===== config.mk =====
export PLATFORM = asap7
export DESIGN_NAME = ones_pattern_enum_flat
export DESIGN_NICKNAME = d
export VERILOG_FILES = /design/src/rtl/ones_pattern_enum_if.sv /design/src/rtl/ones_pattern_enum.sv /design/src/flat_wrapper.sv
export SDC_FILE = /design/constraint.sdc
export NUM_CORES = 1
export LEC_CHECK = 0
export BUFFER_PORTS_ARGS = -buffer_cell BUFx3_ASAP7_75t_R
export CAP_MARGIN = 25
export CORE_ASPECT_RATIO = 0.9
export CORE_MARGIN = 1
export CORE_UTILIZATION = 55
export CORNER = TC
export CTS_CLUSTER_SIZE = 10
export DETAILED_ROUTE_END_ITERATION = 10
export PLACE_DENSITY = 0.82
export SYNTH_ARGS = -nofsm -noshare
export SYNTH_HDL_FRONTEND = slang
export SYNTH_SLANG_ARGS = --single-unit

===== constraint.sdc =====
# times in ps, capacitances in fF
create_clock -name clk -period 930 [get_ports clk]
set_input_delay 46.5 -clock clk [delete_from_list [all_inputs] [get_ports clk]]
set_output_delay 46.5 -clock clk [all_outputs]
set_load 1 [all_outputs]

===== src/rtl/ones_pattern_enum_if.sv =====
// ----------------------------------------------------------------------------
// ones_pattern_enum_if
//   Output stream of the ones-pattern enumerator.
//   master : producer side (drives out_valid, pattern, last; samples out_ready)
//   slave  : consumer side (samples out_valid, pattern, last; drives out_ready)
// Signals
//   out_valid  1      pattern/last are valid
//   out_ready  1      consumer accepts the current pattern
//   pattern    WIDTH  word with exactly K set bits
//   last       1      pattern is the final word of the sequence
// ----------------------------------------------------------------------------
interface ones_pattern_enum_if #(
    parameter int WIDTH = 4
);
    logic             out_valid;
    logic             out_ready;
    logic [WIDTH-1:0] pattern;
    logic             last;

    modport master (output out_valid, output pattern, output last, input out_ready);
    modport slave  (input out_valid, input pattern, input last, output out_ready);
endinterface


===== src/rtl/ones_pattern_enum.sv =====
// ----------------------------------------------------------------------------
// ones_pattern_enum
//   Enumerates every WIDTH-bit word with exactly K set bits, in ascending
//   numeric order, over a valid/ready stream. A candidate counter walks up
//   from 0 one value per cycle; each candidate whose popcount equals K is
//   presented on the stream until the consumer takes it.
// Ports
//   clk      in   rising-edge clock
//   rst_n    in   asynchronous active-low reset
//   start    in   begin a new enumeration (only honoured when idle)
//   count    in   target ones-count K, captured with an accepted start
//   busy     out  high whenever the block is not idle
//   done     out  one-cycle pulse at the end of an enumeration
//   err      out  K exceeded WIDTH; nothing was emitted (held until next start)
//   num      out  number of words handed over (held until next start)
//   ob       master side of the output stream (out_valid/out_ready/pattern/last)
// ----------------------------------------------------------------------------
module ones_pattern_enum #(
    parameter  int WIDTH = 4,
    localparam int CW    = $clog2(WIDTH + 1)
) (
    input  logic                 clk,
    input  logic                 rst_n,
    input  logic                 start,
    input  logic [CW-1:0]        count,
    output logic                 busy,
    output logic                 done,
    output logic                 err,
    output logic [WIDTH:0]       num,
    ones_pattern_enum_if.master  ob
);

    localparam logic [1:0] S_IDLE = 2'd0;
    localparam logic [1:0] S_SCAN = 2'd1;
    localparam logic [1:0] S_EMIT = 2'd2;
    localparam logic [1:0] S_DONE = 2'd3;

    logic [1:0]       state;
    logic [WIDTH-1:0] cand;
    logic [CW-1:0]    k_q;
    logic [WIDTH-1:0] last_word;
    logic             match;

    function automatic logic [CW-1:0] popcnt(input logic [WIDTH-1:0] v);
        logic [CW-1:0] c;
        c = '0;
        for (int i = 0; i < WIDTH; i++) c = c + CW'(v[i]);
        return c;
    endfunction

    // The largest word with K ones is K ones packed into the MSBs; it is
    // the final element of the ascending sequence. K=0 gives all zeros.
    always_comb begin
        last_word = '0;
        for (int i = 0; i < WIDTH; i++)
            last_word[i] = ((i + int'(k_q)) >= WIDTH);
    end

    assign match = (popcnt(cand) == k_q);

    always_ff @(posedge clk or negedge rst_n) begin
        if (!rst_n) begin
            state        <= S_IDLE;
            cand         <= '0;
            k_q          <= '0;
            busy         <= 1'b0;
            done         <= 1'b0;
            err          <= 1'b0;
            num          <= '0;
            ob.out_valid <= 1'b0;
            ob.pattern   <= '0;
            ob.last      <= 1'b0;
        end else begin
            case (state)
                S_IDLE: begin
                    if (start) begin
                        k_q  <= count;
                        num  <= '0;
                        cand <= '0;
                        busy <= 1'b1;
                        if (int'(count) > WIDTH) begin
                            err   <= 1'b1;
                            done  <= 1'b1;
                            state <= S_DONE;
                        end else begin
                            err   <= 1'b0;
                            state <= S_SCAN;
                        end
                    end
                end

                S_SCAN: begin
                    if (match) begin
                        ob.pattern <= cand;
                        ob.last    <= (cand == last_word);
                        state      <= S_EMIT;
                    end else begin
                        cand <= cand + WIDTH'(1);
                    end
                end

                // First EMIT cycle raises out_valid from the freshly loaded
                // pattern register; out_ready only counts once out_valid is up.
                S_EMIT: begin
                    if (!ob.out_valid) begin
                        ob.out_valid <= 1'b1;
                    end else if (ob.out_ready) begin
                        ob.out_valid <= 1'b0;
                        num          <= num + (WIDTH+1)'(1);
                        if (ob.last) begin
                            done  <= 1'b1;
                            state <= S_DONE;
                        end else begin
                            cand  <= cand + WIDTH'(1);
                            state <= S_SCAN;
                        end
                    end
                end

                S_DONE: begin
                    done  <= 1'b0;
                    busy  <= 1'b0;
                    state <= S_IDLE;
                end

                default: state <= S_IDLE;
            endcase
        end
    end

endmodule


===== src/flat_wrapper.sv =====
// flat-port wrapper written by rule: the top's interface ports become plain ports
module ones_pattern_enum_flat 
#(
    parameter  int WIDTH = 4,
    localparam int CW    = $clog2(WIDTH + 1)
)
  (clk, rst_n, start, count, busy, done, err, num, ob_out_valid, ob_pattern, ob_last, ob_out_ready);
  ones_pattern_enum_if #(.WIDTH(WIDTH)) ob_i ();
  input  logic clk;
  input  logic rst_n;
  input  logic start;
  input  logic [CW-1:0] count;
  output logic busy;
  output logic done;
  output logic err;
  output logic [WIDTH:0] num;
  output wire logic [$bits(ob_i.out_valid)-1:0] ob_out_valid;
  output wire logic [$bits(ob_i.pattern)-1:0] ob_pattern;
  output wire logic [$bits(ob_i.last)-1:0] ob_last;
  input wire logic [$bits(ob_i.out_ready)-1:0] ob_out_ready;
  assign ob_out_valid = ob_i.out_valid;
  assign ob_pattern = ob_i.pattern;
  assign ob_last = ob_i.last;
  assign ob_i.out_ready = ob_out_ready;
  ones_pattern_enum #(.WIDTH(WIDTH)) u_core (.clk(clk), .rst_n(rst_n), .start(start), .count(count), .busy(busy), .done(done), .err(err), .num(num), .ob(ob_i));
endmodule

==> results of run 1 <==
[flip-flops by register name, summed over array words and instances, names as in the netlist]
name                 cells
u_core.k_q               3
u_core.err               1
u_core.done              1
u_core.ob.last           1
u_core.state             2
u_core.ob.out_valid      1
u_core.num               5
u_core.ob.pattern        4
u_core.busy              1
u_core.cand              4
[cell families after synthesis]
| family | count (synthesis) | share of synthesized area (%) |
|---|---|---|
| AOI/OAI and AO/OA | 48 | 25.2 |
| and+or+nand+nor | 40 | 18.2 |
| buffers and inverters | 31 | 8.22 |
| DFF | 23 | 42.4 |
| xor gates and xnor gates | 6 | 4.82 |
| adders and majority gates | 1 | 0.992 |
| other | 1 | 0.212 |
[report_power, final]
part	leakage [nW]	switching, mW	internal (mW)
logic	11.9	0.0497	0.0555
clock network	0.512	0.00892	0.00784
registers	3.89	0.0165	0.0456
total	16.3	0.0751	0.109
[how the worst max path moves through the flow]
stage	startpoint	endpoint	slack, ps	cells past startpoint
6_report	u_core.cand[0]	u_core.cand[2]	490	7
3_5_place_dp	u_core.cand[0]	u_core.cand[1]	495	7
5_1_grt	u_core.cand[0]	u_core.cand[2]	478	7
3_3_place_gp	u_core.cand[0]	u_core.cand[1]	505	7
4_1_cts	u_core.cand[0]	u_core.cand[2]	492	7
2_1_floorplan	u_core.cand[0]	u_core.cand[1]	525	8
[metrics by stage]
step	util (%)	worst slack (ps)	total power, mW
final	67.6	490	0.184
after global routing	67.6	478	0.191
after CTS	67.6	492	0.184
after detailed placement	66.2	495	0.168
after global placement	66.2	505	0.166
after floorplan	-	525	0.154
[cell usage in the layout (no fill, tap or decap)]
| master | count |
|---|---|
| XOR2x2 | 1 |
| OR4x1 | 3 |
| AND5x1 | 2 |
| AO32x1 | 2 |
| OR2x2 | 3 |
| AO32x2 | 2 |
| BUFx10 | 1 |
| AND4x1 | 2 |
| BUFx2 | 4 |
| XNOR2x1 | 2 |
| DFFASRHQNx1 | 23 |
| AND2x2 | 9 |
| INVx1 | 25 |
| NAND2x1 | 6 |
| NOR2x1 | 3 |
| AOI21x1 | 2 |
| AO21x2 | 1 |
| AO21x1 | 17 |
| XNOR2x2 | 3 |
| TIEHIx1 | 23 |
| FAx1 | 1 |
| OR3x1 | 2 |
| OAI22x1 | 1 |
| OA31x2 | 1 |
| AO221x1 | 4 |
| OR5x1 | 2 |
| AND3x1 | 7 |
| NAND2x2 | 1 |
| OA211x2 | 1 |
| OA21x2 | 12 |
| OAI21x1 | 5 |
| BUFx3 | 20 |
[layout make-up]
type	instances	area share (%)
timing repair buffer	21	7.46
tie	23	4.12
clock buffer	4	1.73
tap	42	5.01
inverter	25	4.48
sequential	23	35.7
multi-input combinational	95	41.5
[per-layer routing]
metal / share of wire, % / track usage (%) / vias to the layer above
M7: 0 / 0 / -
M6: 0 / 0 / 0
M5: 3.0 / 2.25 / 0
M4: 9.4 / 2.00 / 12
M3: 52 / 14.3 / 89
M2: 36 / 16.6 / 829
M1: - / - / 568
[critical path, cell delays in order, from the launching register on]
cell,delay (ps)
DFFASRHQNx1,86
INVx1,47
FAx1,89
XNOR2x2,44
XNOR2x2,34
OA211x2,56
NAND2x2,33
AO32x2,35
==> flow_metrics.py, run 1 <==
metrics = {
    "outcome": {
        "status": "completed",
    },
    "clock_tree": {
        "path_clk_slew_ps": 41,
        "numCtsBuffers": 3,
        "cts_max_path_buffers": 2,
        "cts_max_level": 1,
        "clock_latency_ps": 50,
        "tritoncts": "done",
        "cts-root-buf": "BUFx2",
        "postCtsSetupBuffers": 0,
        "cts_hold_buffers": 1,
        "clock_sinks": 23,
        "cts_resized": 0,
    },
    "global_routing": {
        "grt_usage_pct": 7.13,
        "grt_pass1_wl_um": 600,
        "grt_max_degree": 24,
        "overflow": 0,
        "grt_pass1_vias": 1349,
    },
    "run": {
        "cap_violations": 0,
    },
    "power_and_ir_drop": {
        "power_density_mw_per_mm2": 7540,
        "power.leakage_nw": 16.3,
        "vdd_drop_max_mv": 1.79,
    },
    "drt": {
        "wl_m2_um": 130,
        "wl_per_cell_um": 1.55,
        "wl_m4_um": 34,
        "drtPass1Iterations": 3,
        "drc": 0,
        "drtIter0Drc": 63,
        "drt_wl_total_um": 361,
        "via_per_inst": 6.43,
        "antenna_left": 0,
        "num_vias": 1498,
        "m3WireLength_um": 186,
    },
    "critical_path": {
        "cp_data_required_time_ps": 964,
        "reg2reg_depth": 7,
        "rrSetupSlack_ps": 490,
        "endpoint_kind": "flop",
        "crit_fanout": 12,
        "reg2reg_from": "u_core.cand[0]",
        "timing.rr.end": "u_core.cand[2]",
        "start_kind": "flop",
        "cp_data_arrival_time_ps": 474,
        "critPathKind": "reg -> reg",
    },
    "cells_and_area": {
        "layout.nets": 200,
        "regArea_um2": 8.72,
        "area.growth.synth_to_final_pct": 18.6,
        "num_antenna_cells": 0,
        "nFillCells": 203,
        "stdcell_count": 233,
        "multi_input_area_um2": 10.1,
        "fin_area_um2": 24.4,
        "drive_gt1_share_pct": 30.9,
    },
    "sta": {
        "setup-violations-final": 0,
        "slew_headroom_pct": 60.8,
        "rsz0062_at_grt": "false",
        "maxSlewViolCount": 0,
        "fin_tns_setup_ps": 0,
        "timing.hold.ws_ps": 7.22,
        "max_freq_ghz": 2.28,
        "worstMarginPinSlew_ps": 126,
        "fin_worst_skew_ps": 5.79,
        "finalCriticalPeriod_ps": 440,
        "hold_violations": 0,
        "fin_crit_sh_pct": 47.3,
    },
    "floorplan": {
        "die_w_um": 8.45,
        "die_height_um": 7.80,
        "start_util_pct": 57.0,
        "coreArea_um2": 36.1,
        "num_rows": 21,
        "die-area_um2": 65.9,
        "boundaryPins": 21,
    },
    "synth": {
        "yosysMostFrequentCell": "INVx1",
        "yosysUniqueCellTypes": 32,
        "synth_area_um2": 20.6,
        "netlist_instances": 150,
        "async_flop_share_pct": 100,
        "synth_ff_type": "DFFASRHQNx1",
        "synth_top_cells_by_count": "25 x INVx1, 23 x DFFASRHQNx1, 17 x AO21x1",
        "yosys-top-cells-area": "DFFASRHQNx1 42%, AO21x1 7.2%, OA21x2 5.9%",
        "seq_area_frac_synth_pct": 42.4,
        "synth-seq-cells": 23,
        "avgSynthCellArea_um2": 0.137,
        "yosysWarningCount": 1,
        "synth.top_cell.area_share_pct": 42.4,
        "yosysTopAreaCell": "DFFASRHQNx1",
    },
    "placed_design": {
        "place_area_um2": 23.9,
        "dp.cells": 228,
        "place.gp.congestion": 0.503,
        "port_buffers": 20,
        "dp_hpwl_um": 283,
    },
    "worst_hold_path": {
        "holdCritPathClass": "in -> async",
    },
}
No activity file was read; power rests on OpenSTA's default activity.
==> inputs of run 2 (changes only) <==
clock period = 425 ps   (was 930 ps; I/O delays follow)
==> flow_metrics.py, run 2 (synthesized netlist as in run 1, its figures left out) <==
metrics = {
    "critical_path": {
        "endpoint_kind": "flop",
        "start_kind": "flop",
        "critPathKind": "reg -> reg",
        "cp_data_required_time_ps": 463,
        "crit_fanout": 12,
        "startpoint": "u_core.cand[0]",
        "reg2reg_from": "u_core.cand[0]",
        "cp_data_arrival_time_ps": 445,
    },
    "floorplan": {
        "coreArea_um2": 36.1,
        "die_height_um": 7.80,
        "die_w_um": 8.45,
        "boundaryPins": 21,
        "start_util_pct": 57.0,
        "die-area_um2": 65.9,
        "num_rows": 21,
    },
    "global_routing": {
        "grt_pass1_wl_um": 636,
        "overflow": 0,
        "grt_pass1_vias": 1438,
        "grt_max_degree": 24,
        "grt_usage_pct": 7.59,
    },
    "clock_tree": {
        "postCtsSetupBuffers": 0,
        "cts_max_path_buffers": 2,
        "path_clk_slew_ps": 41,
        "numCtsBuffers": 3,
        "tritoncts": "done",
        "cts_hold_buffers": 3,
        "cts_resized": 0,
        "cts-root-buf": "BUFx2",
        "clock_sinks": 23,
        "cts_max_level": 1,
        "clock_latency_ps": 49,
    },
    "sta": {
        "fin_worst_skew_ps": 4.31,
        "timing.hold.ws_ps": 8.00,
        "finalCriticalPeriod_ps": 408,
        "max_freq_ghz": 2.45,
        "fin_tns_setup_ps": 0,
        "maxSlewViolCount": 0,
        "worstMarginPinSlew_ps": 127,
        "rsz0062_at_grt": "false",
        "slew_headroom_pct": 60.2,
        "hold_violations": 0,
        "setup-violations-final": 0,
        "setup_ws_ps": 17.5,
        "fin_crit_sh_pct": 95.9,
    },
    "drt": {
        "wl_per_cell_um": 1.59,
        "drc": 0,
        "drt_wl_total_um": 384,
        "num_vias": 1566,
        "drtPass1Iterations": 2,
        "via_per_inst": 6.50,
        "antenna_left": 0,
        "drtIter0Drc": 47,
    },
    "power_and_ir_drop": {
        "vdd_drop_max_mv": 4.98,
        "power.total_uw": 409,
        "power.leakage_nw": 17.1,
        "power_density_mw_per_mm2": 16300,
    },
    "placed_design": {
        "place.gp.congestion": 0.500,
        "dp_slack_ps": 20.6,
        "dp_hpwl_um": 293,
        "place_area_um2": 24.2,
        "dp.cells": 231,
        "port_buffers": 20,
    },
    "cells_and_area": {
        "fin_area_um2": 25.0,
        "post-route-util_pct": 69.3,
        "drive_gt1_share_pct": 33.7,
        "reg_top3": "u_core.num: 5 flops, u_core.cand: 4 flops, u_core.ob.pattern: 4 flops",
        "final_common_cell": "INVx1",
        "area.growth.synth_to_final_pct": 21.7,
        "num_antenna_cells": 0,
        "largest_reg_flops": 5,
        "final_cell_mix": "25 x INVx1, 23 x BUFx3, 23 x DFFASRHQNx1, 23 x TIEHIx1, 17 x AO21x1",
        "regMostFlops": "u_core.num",
        "nFillCells": 180,
        "layout.nets": 208,
        "stdcell_count": 241,
    },
    "worst_hold_path": {
        "holdCritPathClass": "in -> async",
    },
    "run": {
        "cap_violations": 0,
    },
    "outcome": {
        "status": "completed",
    },
}
## run 2: routing by layer
metal  wire, um  GRT usage [%]
M2          129           16.6
M3          204           16.1
M4           40           2.58
M5            9           1.84
M6            0              0
M7            0              0
## run 2: worst paths after layout
check	slack (ps)	cells after the start	end
worst min register to register	63	1	u_core.done
min in group clk	11	4	u_core.state[0]
max in group asynchronous	391	3	u_core.ob.pattern[2]
worst min-delay path	8	3	u_core.num[0]
worst max register to register	17	7	u_core.cand[1]
worst max-delay path	17	7	u_core.cand[1]
## run 2: critical path: stages, from the launching register on
cell	delay, ps
DFFASRHQNx1	68
INVx1	36
FAx1	89
XNOR2x2	44
XNOR2x2	34
OA211x2	57
NAND2x2	32
AO32x2	35
## run 2: power breakdown
group / switching (mW) / internal, mW
Combinational: 0.114 / 0.125
Clock: 0.0201 / 0.0172
Sequential: 0.0330 / 0.0998
## run 2: cell type report
type	count	area [um2]	share of cell area, %
tap	42	1.22	4.89
multi-input combinational	95	10.1	40.5
tie	23	1.01	4.02
inverter	25	1.09	4.37
sequential	23	8.72	34.8
timing repair buffer	29	2.45	9.78
clock buffer	4	0.423	1.69
==> inputs of run 3 (changes only) <==
CORE_ASPECT_RATIO = 0.5   (was 0.9)
==> flow_metrics.py, run 3 (synthesized netlist as in run 1, its figures left out) <==
metrics = {
    "floorplan": {
        "num_rows": 15,
        "start_util_pct": 59.2,
        "die_w_um": 10.7,
        "die_height_um": 6.33,
        "coreArea_um2": 34.8,
        "boundaryPins": 21,
        "die-area_um2": 67.4,
    },
    "cells_and_area": {
        "drive_gt1_share_pct": 33.7,
        "nFillCells": 207,
        "regMostFlops": "u_core.num",
        "regArea_um2": 8.72,
        "layout.nets": 208,
        "reg_top3": "u_core.num: 5 flops, u_core.cand: 4 flops, u_core.ob.pattern: 4 flops",
        "largest_reg_flops": 5,
        "num_antenna_cells": 0,
        "final_common_cell": "INVx1",
        "final_cell_mix": "25 x INVx1, 23 x BUFx3, 23 x DFFASRHQNx1, 23 x TIEHIx1, 17 x AO21x1",
        "area.growth.synth_to_final_pct": 19.4,
        "post-route-util_pct": 70.7,
        "multi_input_area_um2": 10.1,
    },
    "power_and_ir_drop": {
        "clockPowerShare_pct": 7.4,
        "pwr-share-seq_pct": 33.1,
        "cellInternalPower_uw": 233,
        "power.total_uw": 399,
        "vdd_drop_max_mv": 3.21,
        "comb_power_share_pct": 59.5,
        "power.leakage_nw": 16.9,
        "power_density_mw_per_mm2": 16200,
        "switching_power_uw": 166,
        "p_sw_share_pct": 41.6,
    },
    "clock_tree": {
        "cts-root-buf": "BUFx2",
        "clock_sinks": 23,
        "clock_latency_ps": 50,
        "cts_max_path_buffers": 2,
        "numCtsBuffers": 3,
        "path_clk_slew_ps": 43,
        "cts_resized": 0,
        "cts_max_level": 1,
        "tritoncts": "done",
    },
    "placed_design": {
        "place.gp.congestion": 0.597,
        "dp_slack_ps": 20.0,
        "port_buffers": 20,
        "dp_hpwl_um": 264,
    },
    "sta": {
        "fin_tns_setup_ps": 0,
        "fin_crit_sh_pct": 96.7,
        "fin_worst_skew_ps": 4.77,
        "hold_violations": 0,
        "worstMarginPinSlew_ps": 121,
        "setup-violations-final": 0,
        "maxSlewViolCount": 0,
        "slew_headroom_pct": 62.0,
        "timing.hold.ws_ps": 2.91,
        "finalCriticalPeriod_ps": 411,
        "max_freq_ghz": 2.43,
        "rsz0062_at_grt": "false",
        "setup_ws_ps": 14.1,
    },
    "drt": {
        "m3WireLength_um": 168,
        "wl_m2_um": 140,
        "num_vias": 1538,
        "via_per_inst": 6.72,
        "antenna_left": 0,
        "wl_m4_um": 33,
        "drc": 0,
        "drt_wl_total_um": 351,
        "drtPass1Iterations": 4,
        "wl_per_cell_um": 1.53,
        "drtIter0Drc": 51,
    },
    "critical_path": {
        "crit_fanout": 12,
        "cp_data_required_time_ps": 463,
        "crit_top_cell": "XNOR2x2",
        "cp_data_arrival_time_ps": 449,
        "critical-path-max-stage-delay_ps": 90,
        "critPathKind": "reg -> reg",
        "reg2reg_depth": 7,
        "crit_slowest_cell": "FAx1",
        "crit_chain": "INVx1, FAx1, XNOR2x2, XNOR2x2, OA211x2, NAND2x2, AO32x2",
        "start_kind": "flop",
        "endpoint_kind": "flop",
    },
    "global_routing": {
        "grt_pass1_vias": 1388,
        "grt_usage_pct": 6.69,
        "grt_max_degree": 24,
        "overflow": 0,
        "grt_pass1_wl_um": 595,
    },
    "outcome": {
        "status": "completed",
    },
    "worst_hold_path": {
        "holdCritPathClass": "in -> async",
    },
    "run": {
        "cap_violations": 0,
    },
}
run 3: changes by cell type in the layout (fill, tap and decap cells not counted):
| cell | delta |
|---|---|
| INVx4 | +1 |
| BUFx10 | -1 |
run 3: through the flow:
| stage | area [um2] | cells |
|---|---|---|
| 4_1_cts | 24.6 | 229 |
| 5_1_grt | 24.6 | 229 |
| 6_report | 24.6 | 229 |
| 3_5_place_dp | 23.8 | 219 |
| 2_1_floorplan | 21.5 | 172 |
| 3_3_place_gp | 23.8 | 219 |
run 3: worst max-delay path: cells and delay by family (launching register included):
family / cells / cell delay (ps)
AO/OA/AOI/OAI: 2 / 91
adder cells (fa/ha/maj): 1 / 90
XOR/XNOR: 2 / 78
flip-flops: 1 / 68
buffers and inverters: 1 / 36
AND/OR/NAND/NOR: 1 / 32
run 3: power by group through the flow:
| stage | Sequential, mW | Combinational [mW] | Clock, mW |
|---|---|---|---|
| 2_1_floorplan | 0.123 | 0.215 | 0 |
| 3_3_place_gp | 0.134 | 0.234 | 0 |
| 6_report | 0.132 | 0.238 | 0.0295 |
| 5_1_grt | 0.135 | 0.249 | 0.0318 |
| 3_5_place_dp | 0.135 | 0.236 | 0 |
| 4_1_cts | 0.132 | 0.238 | 0.0297 |
run 3: area by class of cell:
type	count	share of cell area (%)
tie cells	23	4.09
flip-flops and latches	23	35.5
repair buffers	29	9.96
well taps	30	3.56
multi-input cells	95	41.2
inverters	25	4.45
clock inverters	1	0.356
clock buffers	3	0.890
run 3: repair_timing:
item / 4_1_cts / 5_1_grt
setup buffers: 0 / 0
hold buffers: 6 / 0
endpoints found under the hold margin: 26 / 0
run 3: final timing paths:
path / start / endpoint / slack (ps)
setup reg to reg: u_core.cand[0] / u_core.cand[1] / 14
setup / recovery: u_core.cand[0] / u_core.cand[1] / 14
hold / removal: rst_n / u_core.done / 3
hold reg to reg: u_core.done / u_core.done / 60
max in group asynchronous: rst_n / u_core.cand[3] / 389
min in group clk: start / u_core.state[0] / 8
run 3: metal layers:
| metal | GRT usage, % | vias up | share of wire, % |
|---|---|---|---|
| M7 | 0 | - | 0 |
| M6 | 0 | 0 | 0 |
| M5 | 1.20 | 0 | 2.3 |
| M4 | 3.11 | 15 | 9.4 |
| M3 | 12.5 | 93 | 48 |
| M2 | 16.1 | 844 | 40 |
| M1 | - | 586 | - |
